**src/rtl/coin_pkg.sv**
```systemverilog
// Shared types and helpers for the coin front-end: denominations, FSM states
// and the refund change unit.
package coin_pkg;

    typedef enum logic [1:0] {
        COIN_5C  = 2'b00,
        COIN_10C = 2'b01,
        COIN_25C = 2'b10,
        COIN_50C = 2'b11
    } coin_type_e;

    typedef enum logic [1:0] {
        IDLE   = 2'b00,
        CREDIT = 2'b01,
        REFUND = 2'b10
    } acc_state_e;

    localparam int unsigned CHANGE_UNIT = 5;

    function automatic logic [5:0] coin_value(input coin_type_e coin_type);
        case (coin_type)
            COIN_5C:  return 6'd5;
            COIN_10C: return 6'd10;
            COIN_25C: return 6'd25;
            default:  return 6'd50;
        endcase
    endfunction

endpackage

```
**src/rtl/coin_acceptor_sync_edge_det.sv**
```systemverilog
// Two-flop synchroniser for an asynchronous level followed by a rising-edge
// detector producing a single-cycle pulse in the clk_i domain.
module sync_edge_det (
    input  logic clk_i,
    input  logic rst_ni,
    input  logic async_i,
    output logic rise_o
);

    logic [1:0] sync_q;
    logic       prev_q;

    // NOTE: sequential state uses non-blocking assignments so every flop
    // samples the pre-edge value of its neighbour; blocking here would
    // collapse the synchroniser chain into a single flop.
    always_ff @(posedge clk_i or negedge rst_ni) begin
        if (!rst_ni) begin
            sync_q <= '0;
            prev_q <= 1'b0;
        end else begin
            sync_q <= {sync_q[0], async_i};
            prev_q <= sync_q[1];
        end
    end

    assign rise_o = sync_q[1] & ~prev_q;

endmodule

```
**src/rtl/coin_acceptor.sv**
```systemverilog
// Coin front-end: detects coin arrivals, accumulates the balance in cents,
// issues one credit pulse per FARE covered and refunds the rest in 5c steps.
module coin_acceptor
    import coin_pkg::*;
#(
    parameter int unsigned FARE  = 100,
    parameter int unsigned BAL_W = 10
) (
    input  logic             clk_i,
    input  logic             rst_ni,
    input  logic             coin_sense_i,
    input  logic [1:0]       coin_type_i,
    input  logic             refund_i,
    input  logic             credit_full_i,
    output logic             credit_o,
    output logic             change_o,
    output logic             reject_o,
    output logic             busy_o,
    output logic [BAL_W-1:0] balance_o
);

    localparam logic [BAL_W-1:0] FARE_B   = BAL_W'(FARE);
    localparam logic [BAL_W-1:0] CHANGE_B = BAL_W'(CHANGE_UNIT);
    localparam logic [BAL_W:0]   MAX_BAL  = {1'b0, {BAL_W{1'b1}}};

    acc_state_e       state_q, state_d;
    logic [BAL_W-1:0] balance_q, balance_d;
    logic [BAL_W-1:0] base;
    logic [BAL_W-1:0] coin_val;
    logic [BAL_W:0]   sum;
    logic             coin_evt;

    sync_edge_det u_sense_sync (
        .clk_i   (clk_i),
        .rst_ni  (rst_ni),
        .async_i (coin_sense_i),
        .rise_o  (coin_evt)
    );

    assign coin_val = BAL_W'(coin_value(coin_type_e'(coin_type_i)));

    // NOTE: every signal written here gets a default first, so no path
    // through the case leaves a value unassigned and no latch is inferred.
    always_comb begin
        state_d  = state_q;
        base     = balance_q;
        credit_o = 1'b0;
        change_o = 1'b0;
        reject_o = 1'b0;
        sum      = '0;

        case (state_q)
            IDLE: begin
                if (refund_i && balance_q != '0) begin
                    state_d = REFUND;
                end else if (balance_q >= FARE_B && !credit_full_i) begin
                    state_d = CREDIT;
                end
            end
            CREDIT: begin
                credit_o = 1'b1;
                base     = balance_q - FARE_B;
                state_d  = IDLE;
            end
            REFUND: begin
                change_o = 1'b1;
                base     = balance_q - CHANGE_B;
                if (balance_q == CHANGE_B) begin
                    state_d = IDLE;
                end
            end
            default: state_d = IDLE;
        endcase

        // Overflow is judged against the post-subtract balance, so a coin
        // landing on a credit cycle sees the room the credit just freed.
        if (coin_evt) begin
            sum = {1'b0, base} + {1'b0, coin_val};
            if (state_q == REFUND || sum > MAX_BAL) begin
                reject_o = 1'b1;
            end else begin
                base = sum[BAL_W-1:0];
            end
        end

        balance_d = base;
    end

    always_ff @(posedge clk_i or negedge rst_ni) begin
        if (!rst_ni) begin
            state_q   <= IDLE;
            balance_q <= '0;
        end else begin
            state_q   <= state_d;
            balance_q <= balance_d;
        end
    end

    assign busy_o    = (state_q != IDLE);
    assign balance_o = balance_q;

endmodule

```
**config.mk**
```make
export PLATFORM = ihp-sg13g2
export DESIGN_NAME = coin_acceptor
export DESIGN_NICKNAME = d
export VERILOG_FILES = /design/src/rtl/coin_pkg.sv /design/src/rtl/coin_acceptor_sync_edge_det.sv /design/src/rtl/coin_acceptor.sv
export SDC_FILE = /design/constraint.sdc
export NUM_CORES = 1
export LEC_CHECK = 0
export ABC_CLOCK_PERIOD_IN_PS = 2630
export BUFFER_PORTS_ARGS = -buffer_cell sg13g2_buf_2
export CAP_MARGIN = 25
export CELL_PAD_IN_SITES_DETAIL_PLACEMENT = 1
export CELL_PAD_IN_SITES_GLOBAL_PLACEMENT = 2
export CORE_AREA = 18 18 101 104
export DETAILED_ROUTE_END_ITERATION = 12
export DIE_AREA = 0 0 119 122
export GPL_TIMING_DRIVEN = 0
export PLACE_DENSITY_LB_ADDON = 0.1
export SLEW_MARGIN = 10
export SYNTH_ARGS = -nofsm -noshare
export SYNTH_HDL_FRONTEND = slang
export SYNTH_SLANG_ARGS = --single-unit
```
**constraint.sdc**
```tcl
create_clock -name clk_i -period 2.63 [get_ports clk_i]
set_clock_uncertainty 0.2 [all_clocks]
set_input_delay 0.6575 -clock clk_i [delete_from_list [all_inputs] [get_ports clk_i]]
set_output_delay 0.6575 -clock clk_i [all_outputs]
set_load 0.05 [all_outputs]
```
**ihp-sg13g2_excerpts/config.mk**
```make
# From ihp-sg13g2/config.mk (excerpt)
# The design's config.mk overrides what is set with ?=.
export DONT_USE_CELLS += \
sg13g2_lgcp_1 \
sg13g2_sighold \
sg13g2_slgcp_1 \
sg13g2_dfrbp_2
export MIN_ROUTING_LAYER    ?= Metal2
export MAX_ROUTING_LAYER    ?= Metal5
```
**ihp-sg13g2_excerpts/tech.lef**
```lef
# From ihp-sg13g2/lef/sg13g2_tech.lef (excerpt)
LAYER Metal2
  TYPE ROUTING ;
  DIRECTION VERTICAL ;
  PITCH 0.48 ;
  WIDTH 0.20 ;
END Metal2
LAYER Metal3
  TYPE ROUTING ;
  DIRECTION HORIZONTAL ;
  PITCH 0.42 ;
  WIDTH 0.20 ;
END Metal3
LAYER Metal4
  TYPE ROUTING ;
  DIRECTION VERTICAL ;
  PITCH 0.48 ;
  WIDTH 0.20 ;
END Metal4
LAYER Metal5
  TYPE ROUTING ;
  DIRECTION HORIZONTAL ;
  PITCH 0.42 ;
  WIDTH 0.20 ;
END Metal5
# From ihp-sg13g2/lef/sg13g2_stdcell.lef (excerpt)
SITE CoreSite
  CLASS CORE ;
  SIZE 0.48 BY 3.78 ;
END CoreSite
```
**ihp-sg13g2_excerpts/setRC.tcl**
```tcl
# From ihp-sg13g2/setRC.tcl (excerpt)
# kohm/um and pF/um, for estimates until the routed wires are extracted.
set_layer_rc -layer Metal2 -resistance 2.53519E-03 -capacitance 1.69121E-04
set_layer_rc -layer Metal3 -resistance 1.54329E-03 -capacitance 1.82832E-04
set_layer_rc -layer Metal4 -resistance 6.31424E-04 -capacitance 1.66454E-04
set_layer_rc -layer Metal5 -resistance 6.84051E-04 -capacitance 8.57431E-05
set_wire_rc -signal -resistance 2.07259E-03 -capacitance 1.73072E-04
set_wire_rc -clock -resistance 2.48603E-03 -capacitance 1.44812E-04
```
**ihp-sg13g2_excerpts/cells.lib**
```liberty
/* Parts of the Liberty data used for synthesis and timing (excerpt, values as in the source). It
   holds, for a selection of cell families, the type with the most total area after synthesis of the
   first run. Some cells of the worst setup path after layout of the first run are included. Some of
   that path's arcs have their delay table, with only the index points near the path's slews and
   loads. Other cells, attributes and tables are omitted. */
/* ihp-sg13g2/lib/sg13g2_stdcell_typ_1p20V_25C.lib */
library (sg13g2_stdcell_typ_1p20V_25C) {
  delay_model : table_lookup;
  capacitive_load_unit (1,pf);
  leakage_power_unit : "1pW";
  time_unit : "1ns";
  voltage_unit : "1V";
  input_threshold_pct_fall : 50;
  input_threshold_pct_rise : 50;
  nom_temperature : 25;
  nom_voltage : 1.2;
  output_threshold_pct_fall : 50;
  output_threshold_pct_rise : 50;
  slew_lower_threshold_pct_fall : 20;
  slew_lower_threshold_pct_rise : 20;
  slew_upper_threshold_pct_fall : 80;
  slew_upper_threshold_pct_rise : 80;
  operating_conditions (sg13g2_stdcell_typ_1p20V_25C) {
    process : 1;
    temperature : 25;
    voltage : 1.2;
  }
  lu_table_template (TIMING_DELAY_7x7ds1) {
    variable_1 : input_net_transition;
    variable_2 : total_output_net_capacitance;
  }
  cell (sg13g2_a21oi_1) {
    area : 9.072;
    cell_leakage_power : 114.477;
    pin (Y) {
      direction : "output";
      function : "!((A1*A2)+B1)";
    }
    pin (A1) {
      direction : "input";
      capacitance : 0.00301392;
    }
    pin (A2) {
      direction : "input";
      capacitance : 0.00304949;
    }
    pin (B1) {
      direction : "input";
      capacitance : 0.00287829;
    }
  }
  cell (sg13g2_a21oi_2) {
    area : 14.5152;
    pin (Y) {
      direction : "output";
      function : "!((A1*A2)+B1)";
      timing () {
        related_pin : "A1";
        timing_sense : negative_unate;
        timing_type : combinational;
        cell_rise (TIMING_DELAY_7x7ds1) {
          index_1 ("0.0186, 0.0966");
          index_2 ("0.001, 0.0468, 0.078");
          values ( \
            "0.0426892, 0.17852, 0.269002", \
            "0.0672979, 0.210893, 0.301835" \
          );
        }
      }
    }
    pin (A1) {
      direction : "input";
      capacitance : 0.00581304;
    }
    pin (A2) {
      direction : "input";
      capacitance : 0.00608028;
    }
    pin (B1) {
      direction : "input";
      capacitance : 0.00564011;
    }
  }
  cell (sg13g2_and3_1) {
    area : 12.7008;
    pin (X) {
      direction : "output";
      function : "(A*B*C)";
      timing () {
        related_pin : "C";
        timing_sense : positive_unate;
        timing_type : combinational;
        cell_rise (TIMING_DELAY_7x7ds1) {
          index_1 ("0.0186, 0.0966");
          index_2 ("0.001, 0.0234");
          values ( \
            "0.102966, 0.178324", \
            "0.132, 0.208011" \
          );
        }
      }
    }
    pin (A) {
      direction : "input";
      capacitance : 0.00253572;
    }
    pin (B) {
      direction : "input";
      capacitance : 0.00251441;
    }
    pin (C) {
      direction : "input";
      capacitance : 0.00252248;
    }
  }
  cell (sg13g2_buf_1) {
    area : 7.2576;
    pin (X) {
      direction : "output";
      function : "A";
      timing () {
        related_pin : "A";
        timing_sense : positive_unate;
        timing_type : combinational;
        cell_rise (TIMING_DELAY_7x7ds1) {
          index_1 ("0.0186, 0.0966, 0.174");
          index_2 ("0.001, 0.0234");
          values ( \
            "0.0497009, 0.115315", \
            "0.0829743, 0.149228", \
            "0.103788, 0.170779" \
          );
        }
      }
    }
    pin (A) {
      direction : "input";
      capacitance : 0.00226339;
    }
  }
  cell (sg13g2_dfrbpq_1) {
    area : 48.9888;
    cell_leakage_power : 510.516;
    pin (Q) {
      direction : "output";
      function : "IQ";
    }
    pin (CLK) {
      direction : "input";
      capacitance : 0.00276968;
    }
    pin (D) {
      direction : "input";
      capacitance : 0.00141962;
    }
    pin (RESET_B) {
      direction : "input";
      capacitance : 0.00508666;
    }
    ff (IQ,IQN) {
      clear : "RESET_B'";
      clocked_on : "CLK";
      next_state : "D";
    }
  }
  cell (sg13g2_nand4_1) {
    area : 10.8864;
    pin (Y) {
      direction : "output";
      function : "!(A*B*C*D)";
      timing () {
        related_pin : "B";
        timing_sense : negative_unate;
        timing_type : combinational;
        cell_fall (TIMING_DELAY_7x7ds1) {
          index_1 ("0.174, 0.3294, 0.6408");
          index_2 ("0.001, 0.0234");
          values ( \
            "0.115536, 0.311595", \
            "0.142168, 0.366828", \
            "0.179651, 0.458491" \
          );
        }
      }
    }
    pin (A) {
      direction : "input";
      capacitance : 0.00287103;
    }
    pin (B) {
      direction : "input";
      capacitance : 0.00301034;
    }
    pin (C) {
      direction : "input";
      capacitance : 0.00302907;
    }
    pin (D) {
      direction : "input";
      capacitance : 0.00299934;
    }
  }
  cell (sg13g2_nor3_2) {
    area : 16.3296;
    pin (Y) {
      direction : "output";
      function : "!(A+B+C)";
      timing () {
        related_pin : "C";
        timing_sense : negative_unate;
        timing_type : combinational;
        cell_fall (TIMING_DELAY_7x7ds1) {
          index_1 ("0.0186, 0.0966");
          index_2 ("0.001, 0.0468");
          values ( \
            "0.0219158, 0.0750388", \
            "0.0433905, 0.121461" \
          );
        }
      }
    }
    pin (A) {
      direction : "input";
      capacitance : 0.00575969;
    }
    pin (B) {
      direction : "input";
      capacitance : 0.0057518;
    }
    pin (C) {
      direction : "input";
      capacitance : 0.00557185;
    }
  }
  cell (sg13g2_o21ai_1) {
    area : 9.072;
    cell_leakage_power : 126.64;
    pin (Y) {
      direction : "output";
      function : "!((A1+A2)*B1)";
    }
    pin (A1) {
      direction : "input";
      capacitance : 0.00337155;
    }
    pin (A2) {
      direction : "input";
      capacitance : 0.0033406;
    }
    pin (B1) {
      direction : "input";
      capacitance : 0.00320963;
    }
  }
}
```
# After elaboration in Yosys (flattened, before gate mapping)
# Index checks and enable logic that the tools add are counted.
totals:
  reg_bits: 15
  word_cells: 39
  output_inout_bits: 14
  input_bits: 7
op_classes:
  muxes: 12
  eq_ne: 7
  order_cmp: 2
  reduce_logical: 9
  bitwise_logic: 2
  n_addsub: 3
ops:
  columns: ["op", "n"]
  rows:
  - ["10-bit two-way mux", 2]
  - ["10-bit one-hot mux with 2 select lines", 1]
  - ["6-bit one-hot mux with 3 select lines", 1]
  - ["10-bit by 6-bit adder with 11-bit output", 1]
  - ["11-bit by 10-bit greater-than comparator with 1-bit output, second input constant", 1]
  - ["10-bit by 3-bit equality test with 1-bit output, second input constant", 1]
  - ["10-bit by 7-bit >= comparator with 1-bit output, second input constant", 1]
  - ["10-bit nonzero test", 1]
  - ["10-bit by 3-bit subtractor with 10-bit output, second input constant", 1]
  - ["10-bit by 7-bit subtractor with 10-bit output, second input constant", 1]
  - ["2-bit two-way mux", 3]
  - ["2-bit by 1-bit equality test with 1-bit output, second input constant", 2]
  - ["2-bit equality test, second input constant", 2]
  - ["2-bit logical NOT", 2]
  - ["1-bit two-way mux", 4]
  - ["2-bit one-hot mux with 2 select lines", 1]
  - ["3-bit inequality test, second input constant", 1]
  - ["1-bit logical AND", 2]
  - ["2-bit inequality test, second input constant", 1]
  - ["2-bit AND reduction", 1]
  - ["2-bit nonzero test", 1]
  - ["1-bit bitwise AND", 1]
  - ["1-bit logical NOT", 1]
  - ["1-bit logical OR", 1]
  - ["1-bit inverter", 1]

# Depth between registers and ports, before layout
# Gate-level depths: netlist of the first run.
logic_depth:
  ltp_word: 7
  mapped_depth: 11
  ltp_nobuf: 10

# Cells and area by module
# Synthesis of the first run repeated with hierarchy kept, for this count alone.
unflattened:
  hier_cells: 173
  area_unflattened_um2: 2438.4
by_module_without_submodules:
  columns: ["module", "seq_area_each_um2", "n_inst", "cells_per_inst", "area_per_inst_um2"]
  rows:
  - ["coin_acceptor", 587.9, 1, 169, 2278.7]
  - ["sync_edge_det", 147.0, 1, 4, 159.7]

# Worst setup path before layout of the first run
# Ideal clock, no wire load.
synth_path:
  path_type: "input to output"
  from: "in coin_type_i[0]"
  to: "out reject_o"
  stages: 8
  required_time_ns: 1.772
  path_buffers: 0
  slack_ns: -0.165
  arrival_ns: 1.938
  path_cell_list: "nand3b_1 nand3_1 nand4_1 and2_1 or3_1 a22oi_1 nand2b_1 a21oi_1"
synth_between:
  elab_chain_len: 7
  elab_cells_between_ends: 9
  classes_between: "add/sub: 1; order compare: 1; eq/ne: 2; mux: 3; reduce/logical: 2"
synth_rtl:
  columns: ["item", "line", "text"]
  rows:
  - ["from (decl)", "coin_acceptor.sv:12", "input logic [1:0] coin_type_i,"]
  - ["2-bit equality test, or another cell as far along", "coin_pkg.sv:21", "case (coin_type)"]
  - ["6-bit one-hot mux with 3 select lines (*)", "coin_pkg.sv:21", null]
  - ["10-bit by 6-bit adder with 11-bit output (*)", "coin_acceptor.sv:78", "sum = {1'b0, base} + {1'b0, coin_val};"]
  - ["11-bit by 10-bit greater-than comparator with 1-bit output (*)", "coin_acceptor.sv:79", "if (state_q == REFUND || sum > MAX_BAL) begin"]
  - ["1-bit logical OR (*)", "coin_acceptor.sv:79", null]
  - ["1-bit two-way mux (*)", "coin_acceptor.sv:79", null]
  - ["1-bit two-way mux (*)", "coin_acceptor.sv:77", "if (coin_evt) begin"]
  - ["to (decl)", "coin_acceptor.sv:17", "output logic reject_o,"]
# Every way passes the cells marked *; elsewhere a longest branch is shown, timed or not.

# Worst setup path after layout of the first run
# Ends and elaborated chain as after synthesis.

# Cells and area after synthesis of the first run, for the excerpt's cell types
synth_cells_by_type:
  columns: ["cell", "n", "total_area_um2"]
  rows:
  - ["dfrbpq_1", 15, 734.8]
  - ["o21ai_1", 17, 154.2]
  - ["a21oi_1", 16, 145.2]
  - ["nand4_1", 5, 54.4]
  - ["buf_1", 7, 50.8]
  - ["and3_1", 3, 38.1]
  - ["types not in the excerpt (24)", 122, 1204.5]
  - ["all cells", 185, 2382.1]

# Cell delays on the worst setup path of the routed design of the first run
# Loads are pin plus wire capacitance. Wire resistance can move a delay away from a plain table lookup.
layout_launch:
  path_type: "input to output"
  port_arrival_ns: 0.6575
layout_path_arcs:
  columns: ["cell", "pins", "edge_in_out", "wire_delay_in_ns", "input_transition_ns", "load_cap_pF", "arc_delay_ns", "t_out_ns"]
  rows:
  - ["buf_16", "A -> X", "rise -> rise", 0.0002, 0.0003, 0.0274, 0.0523, 0.7099]
  - ["and3_1", "C -> X", "rise -> rise", 0.0002, 0.0198, 0.0073, 0.1246, 0.8348]
  - ["nor3_2", "C -> Y", "rise -> fall", 0.0001, 0.0481, 0.0060, 0.0369, 0.8717]
  - ["a21o_1", "B1 -> X", "fall -> fall", 0.0001, 0.0532, 0.0078, 0.1243, 0.9961]
  - ["a221oi_1", "B2 -> Y", "fall -> rise", 0.0001, 0.0406, 0.0117, 0.2110, 1.2071]
  - ["nand4_1", "B -> Y", "rise -> fall", 0.0002, 0.2062, 0.0096, 0.1982, 1.4054]
  - ["a22oi_1", "B2 -> Y", "fall -> rise", 0.0001, 0.1532, 0.0080, 0.1371, 1.5426]
  - ["buf_1", "A -> X", "rise -> rise", 0.0000, 0.1129, 0.0067, 0.1042, 1.6468]
  - ["nand2b_2", "B -> Y", "rise -> fall", 0.0000, 0.0391, 0.0210, 0.0796, 1.7264]
  - ["a21oi_2", "A1 -> Y", "fall -> rise", 0.0006, 0.0754, 0.0112, 0.0919, 1.8189]
  - ["buf_8", "A -> X", "rise -> rise", 0.0002, 0.0814, 0.0524, 0.1064, 1.9254]
layout_path_end:
  arrival_ns: 1.9261
  required_time_ns: 1.7725
  slack_ns: -0.1536

==> impl_results.md, run 1 <==
- Die H: 122 um
- Min Hold Slack: 0.0143 ns
- Number of detailed-route iterations in the first pass: 4
- Yosys warns: 1
- Startpoint types: input pin
- DRC: 0
- Switching Fraction: 0.439
- RSZ-0062 raised after global routing: yes
- Final wirelength: 6.48 mm
- Cell row count: 22
- Post-Synthesis Cells: 185
- Worst slew pin tran: 0.452 ns
- Vias in the first global route: 1611
- ANT cells: 0
- Total number of H-tree levels: 2
- Fin nets: 258
- Max-fanout violation count: 0
- Tapcells: 0
- GP Congestion: 0.466
- Hold Crit Class: reg2reg
- Initial core utilization: 0.347
- Vias/cell: 6.24
- Worst EP required: 1.77 ns
- Post-synth top area share: 0.308
- Final WS setup: -0.154 ns
- Die X-Extent: 119 um
- Final Max Tran Viols: 0
- Die area: 14500 sq um
- IO Count: 21
- CTS max path bufs: 2
- CTS tree: done
- TritonCTS buffer count: 5
- Max-cap violations: 0
- DPL Wire Length: 4.66 mm
- Synthesized flop and latch total: 15
- R2R setup slack: -0.01 ns
- Post-route ant nets: 0
- Power per cell area: 497 nW/um^2
- Worst Path Max Fanout: 6
- Total power: 1.52 mW
- Slew margin rel.: 0.820
- Clock power frac: 0.087
- GRT Residual Overflow: 0
- Commonest non-fill, non-tap cell in the layout: buf_1
- Combinational share of power: 0.604
- Reg clk slew, reported paths: 0.03 ns
- Cell variety after synth: 30
- Mapped cell area: 2380 sq um
- First-pass GRT wire length: 10.4 mm
- Final hold violations: 0
- Leak pwr: 226 nW
- Psw: 668 uW
- Root Buffer Master: buf_4
- CP arrival: 1.93 ns
- Syn Area/Cell: 12.9 sq um
- Status: complete, but fails checks
- Tmin final: 2.78 ns
- Failing checks: negative setup slack
- Largest net degree at the start of global routing: 9
- Clock Latency Late Sink: 0.19 ns
- Crit Path Category: in2out
- Initial DRC count: 107
- Biggest area consumer among synthesized cells: dfrbpq_1
- Seq/Total Area, Yosys: 0.308
- Clk sinks: 15
- Peak supply drop: 2.91 mV
- Highest clock rate: 359 MHz
- Critical path endpoint category: output port
- Internal power: 852 uW
- Metal4 Wirelength: 195 um
- I/O Buffers: 20
- Setup Viol. Count Final: 2
- Core area: 6870 sq um
- Crit share post-route: 1.06
- DR WL Metal3: 2.64 mm
- Routed wire per std cell: 25.9 um
- Syn nets: 192
- Seq pwr share: 0.308
- GRT Total Usage: 0.0648
- Share of cells above drive strength 1: 0.192
- Commonest non-fill, non-tap cells in the layout: buf_1, buf_2, o21ai_1
- Via count: 1559
- Area contributors post-synth: dfrbpq_1, o21ai_1, a21oi_1
- Antenna violations before repair: 0
- Metal2 Routed Length: 3.65 mm
- Area delta synth->final: 28.3%
==> kinds of logic (layout without fill, tap and decap cells) <==
| kind of cell | Yosys count | in the layout | share of synthesized area |
|---|---|---|---|
| muxes | 3 | 3 | 0.0236 |
| buffers and inverters | 22 | 87 | 0.0602 |
| xor gates and xnor gates | 10 | 10 | 0.0609 |
| and+or+nand+nor | 90 | 90 | 0.360 |
| AOI/OAI and AO/OA | 45 | 45 | 0.187 |
| DFF | 15 | 15 | 0.308 |
==> metal layers <==
metal / GRT usage / vias up / part of all wire
Metal4: 0 / 0 / 0.030
Metal1: - / 800 / -
Metal2: 0.175 / 729 / 0.56
Metal3: 0.0956 / 30 / 0.41
Metal5: 0 / - / 0
==> final timing paths <==
check	startpoint	endpoint	cells past startpoint
max in group asynchronous	rst_ni	u_sense_sync.prev_q	3
max	coin_type_i[0]	reject_o	11
min	u_sense_sync.sync_q[1]	u_sense_sync.prev_q	0
min in group asynchronous	rst_ni	balance_o[6]	2
min reg2reg	u_sense_sync.sync_q[1]	u_sense_sync.prev_q	0
max reg2reg	balance_o[0]	balance_o[6]	22
==> worst max-delay path: stages <==
cell and delay, ns:
buf_16 0.05, and3_1 0.12, nor3_2 0.04, a21o_1 0.12
a221oi_1 0.21, nand4_1 0.20, a22oi_1 0.14, buf_1 0.10
nand2b_2 0.08, a21oi_2 0.09, buf_8 0.11
==> power by group through the flow <==
stage / Combinational (mW) / Sequential, mW / Clock, mW
after floorplan: 0.433 / 0.577 / 0
after global placement: 0.705 / 0.470 / 0
after detailed placement: 0.742 / 0.473 / 0
after CTS: 0.878 / 0.469 / 0.136
after global routing: 0.999 / 0.479 / 0.148
final: 0.919 / 0.469 / 0.133
==> area by class of cell <==
type	count	area (sq um)
inverter	15	92.5
clock inverter	1	5.44
sequential	15	737
fill	529	3810
buffer	7	50.8
multi-input combinational	148	1530
clock buffer	5	72.6
timing repair buffer	59	570
==> stage by stage <==
step | area [sq um] | utilization | setup TNS [ns] | instances | setup slack, ns
floorplan | 2390 | - | -0.0310 | 185 | -0.0310
global placement | 2570 | 0.374 | -0.583 | 205 | -0.542
detailed placement | 2640 | 0.385 | -1.07 | 215 | -0.629
CTS | 3020 | 0.440 | -0.194 | 249 | -0.128
global route | 3060 | 0.445 | -0.407 | 250 | -0.232
finish | 3060 | 0.445 | -0.215 | 250 | -0.154
==> registers in the layout, summed over array words and instances, names as in the netlist <==
register	flops
state_q	2
balance_o	10
u_sense_sync.prev_q	1
u_sense_sync.sync_q	2
==> Yosys cell counts (all sizes together) <==
library cell and count:
a21o 3, a21oi 16, a221oi 3, a22oi 6, and2 7, and3 3
and4 6, buf 7, dfrbpq 15, inv 15, mux2 3, nand2 12
nand2b 11, nand3 9, nand3b 2, nand4 5, nor2 15, nor2b 1
nor3 12, nor4 3, o21ai 17, or2 2, or3 1, or4 1
xnor2 8, xor2 2
==> repair_timing <==
item                                   in CTS  in global routing
hold buffers                                1                  0
setup endpoints to repair                   1                  2
pin swaps                                   8                  5
endpoints found under the hold margin       1                  0
setup buffers                              27                  4
gates resized for setup                    13                  8
No activity file was read; power rests on OpenSTA's default activity.
==> run 2, diff against run 1 <==
--- a/config.mk
+++ b/config.mk
@@ -5,14 +5,14 @@
 export SDC_FILE = /design/constraint.sdc
 export NUM_CORES = 1
 export LEC_CHECK = 0
-export ABC_CLOCK_PERIOD_IN_PS = 2630
+export ABC_CLOCK_PERIOD_IN_PS = 2300
 export BUFFER_PORTS_ARGS = -buffer_cell sg13g2_buf_2
 export CAP_MARGIN = 25
 export CELL_PAD_IN_SITES_DETAIL_PLACEMENT = 1
 export CELL_PAD_IN_SITES_GLOBAL_PLACEMENT = 2
-export CORE_AREA = 18 18 101 104
+export CORE_AREA = 18 18 106 109
 export DETAILED_ROUTE_END_ITERATION = 12
-export DIE_AREA = 0 0 119 122
+export DIE_AREA = 0 0 124 127
 export GPL_TIMING_DRIVEN = 0
 export PLACE_DENSITY_LB_ADDON = 0.1
 export SLEW_MARGIN = 10
==> constraint.sdc (replaced) <==
create_clock -name clk_i -period 2.3 [get_ports clk_i]
set_clock_uncertainty 0.2 [all_clocks]
set_input_delay 0.575 -clock clk_i [delete_from_list [all_inputs] [get_ports clk_i]]
set_output_delay 0.575 -clock clk_i [all_outputs]
set_load 0.05 [all_outputs]
==> run 2 against run 1 <==
  * The run still ends with negative setup slack unresolved
  * Critical path type unchanged
  * Core utilization shrank 1.7 points
  * Highest routed layer unchanged
  * First-iteration DRC count grew 23%
  * Routed wire length grew 12%
  * Clock power grew 12%
  * Non-clock buffer count grew 17
  * Largest power group unchanged
  * Count of clock-buffer cells in the layout is the same
  * Via count grew 6.9%
  * Sequential share of layout area shrank 1.2 points
  * Combinational power grew 24%
  * Sequential power grew 16%
  * Worst hold slack lost 0.0039 ns
  * Critical endpoint unchanged
==> impl_results.md, run 2 (same netlist as run 1, synthesis figures left out) <==
- Status: complete, but fails checks
- Failing checks: negative setup slack
- Tapcells: 0 (unchanged)
- Commonest non-fill, non-tap cell in the layout: buf_1
- Power per cell area: 564 nW/um^2 (+13%)
- Post-Route Utilization: 0.429 (-0.0167)
- Tmin final: 2.66 ns
- Crit Path Category: in2out
- Total number of H-tree levels: 2 (unchanged)
- Vias/cell: 6.24 (+0.12%)
- Leak pwr: 260 nW (+15%)
- Area delta synth->final: 36.6%
- DR WL Metal3: 2.87 mm (+8.8%)
- Root Buffer Master: buf_4
- Setup TNS after final layout: -0.529 ns (-0.314 ns)
- Startpoint types: input pin
- CTS max path bufs: 2 (unchanged)
- Initial core utilization: 0.314 (-0.0333)
- Critical path endpoint category: output port
- Worst Path Buf+Inv: 4 (+1)
- CTS tree: done
- Final wirelength: 7.27 mm (+12%)
- Final hold violations: 0 (unchanged)
- IO Count: 21 (unchanged)
- First-pass GRT wire length: 11.6 mm (+12%)
- Die H: 127 um (+4.1%)
- Peak supply drop: 2.46 mV (-15%)
- Worst slew pin tran: 0.313 ns (-0.139 ns)
- Routed wire per std cell: 27.2 um (+5.0%)
- Metal4 Wirelength: 244 um (+25%)
- Total power: 1.84 mW (+21%)
- Worst EP required: 1.52 ns (-0.25 ns)
- Vias in the first global route: 1778 (+10%)
- Placed Cells: 215 (unchanged)
- DPL Wire Length: 4.72 mm (+1.3%)
- Metal2 Routed Length: 4.16 mm (+14%)
- Initial DRC count: 132 (+23%)
- ANT cells: 0 (unchanged)
- Antenna violations before repair: 0 (unchanged)
- Highest Signal Layer: Metal4
- CP cell instances: buf_16 > and3_1 > nor3_2 > a21o_1 > a221oi_1 > nand4_1 > a22oi_1 > buf_1 > nand2b_1 > buf_8 > a21oi_2 > buf_8
- Clk sinks: 15 (unchanged)
- Final Max Tran Viols: 0 (unchanged)
- Commonest non-fill, non-tap cells in the layout: buf_1, buf_2, o21ai_1
- Setup Viol. Count Final: 2 (unchanged)
- Share of cells above drive strength 1: 0.225 (+0.0327)
- Slew margin rel.: 0.875 (+0.0556)
- Number of detailed-route iterations in the first pass: 4 (unchanged)
- Die area: 15700 sq um (+8.5%)
- Cell row count: 23 (+4.5%)
- Max reg flops: 10 (unchanged)
- Clock Latency Late Sink: 0.19 ns (about the same)
- GRT Total Usage: 0.0658 (+0.00100)
- DRC: 0 (unchanged)
- Max-fanout violation count: 0 (unchanged)
- Via count: 1667 (+6.9%)
- Die X-Extent: 124 um (+4.2%)
- RSZ-0062 raised after global routing: yes
- Final WS setup: -0.358 ns (-0.205 ns)
- Fin nets: 275 (+6.6%)
- Slowest Stage Delay on Critical Path: 0.22 ns (about the same)
- Min Hold Slack: 0.0103 ns (-0.00393 ns)
- I/O Buffers: 20 (unchanged)
- Core area: 7600 sq um (+11%)
- Worst path top cell family by delay: compound AO/OA/AOI/OAI gates
- Crit share post-route: 1.16
- Crit path top cell by count: buf_8
- Max-cap violations: 0 (unchanged)
- Worst Path Max Fanout: 6 (unchanged)
- TritonCTS buffer count: 5 (unchanged)
- Crit-path slowest cell: a221oi_1
- Highest clock rate: 376 MHz
- Post-Layout Cell Count: 267 (+6.8%)
- Reg clk slew, reported paths: 0.04 ns (about the same)
- CP arrival: 1.88 ns (-0.05 ns)
- GRT Residual Overflow: 0 (unchanged)
- Post-route ant nets: 0 (unchanged)
- GP Congestion: 0.481 (+3.3%)
- Hold Crit Class: reg2reg
- Largest net degree at the start of global routing: 9 (unchanged)
-- run 2: cell types whose count changed in the layout (fill, tap and decap cells not counted), moves of 3 or more --
cell      before  now
a21oi_2        1    4
buf_8          2    5
buf_1         34   43
dfrbpq_1      14   10
dfrbpq_2       1    5
buf_2         26   30
a21oi_1       15   12
-- run 2: power by group --
group	switching, mW	internal [mW]
clock network	0.0676	0.0810
logic	0.658	0.485
registers	0.0688	0.476
total	0.795	1.04
-- run 2: path summary, 6_finish.rpt --
check / from / to / slack (ns) / depth (start not counted)
max: coin_type_i[0] / reject_o / -0.36 / 12
min: u_sense_sync.sync_q[1] / u_sense_sync.prev_q / 0.01 / 0
max reg2reg: balance_o[1] / balance_o[3] / -0.12 / 23
min reg2reg: u_sense_sync.sync_q[1] / u_sense_sync.prev_q / 0.01 / 0
max in group asynchronous: rst_ni / balance_o[1] / 0.92 / 3
min in group asynchronous: rst_ni / balance_o[3] / 0.69 / 2
-- run 2: cell type report --
class / count / area [sq um]
timing repair buffer: 76 / 753
clock buffer: 5 / 72.6
clock inverter: 1 / 5.44
multi-input combinational: 148 / 1530
inverter: 15 / 92.5
fill: 586 / 4340
sequential: 15 / 744
buffer: 7 / 54.4
-- run 2: metal layers --
layer / global-route usage / up-vias
Metal1: - / 837
Metal2: 0.184 / 791
Metal3: 0.0899 / 39
Metal4: 0.00396 / 0
Metal5: 0 / -
-- run 2: per-stage QoR --
stage               area (sq um)  setup WS (ns)
floorplan                   2390         -0.210
global placement            2570         -0.709
detailed placement          2650         -0.725
CTS                         3180         -0.265
finish                      3260         -0.358
global route                3260         -0.521
-- run 2: repair_timing --
action	CTS	global route
hold endpoints to repair	1	0
setup buffers	45	12
resized for setup	21	13
hold buffers	1	0
pin swaps	10	9
endpoints found under the setup margin	9	9
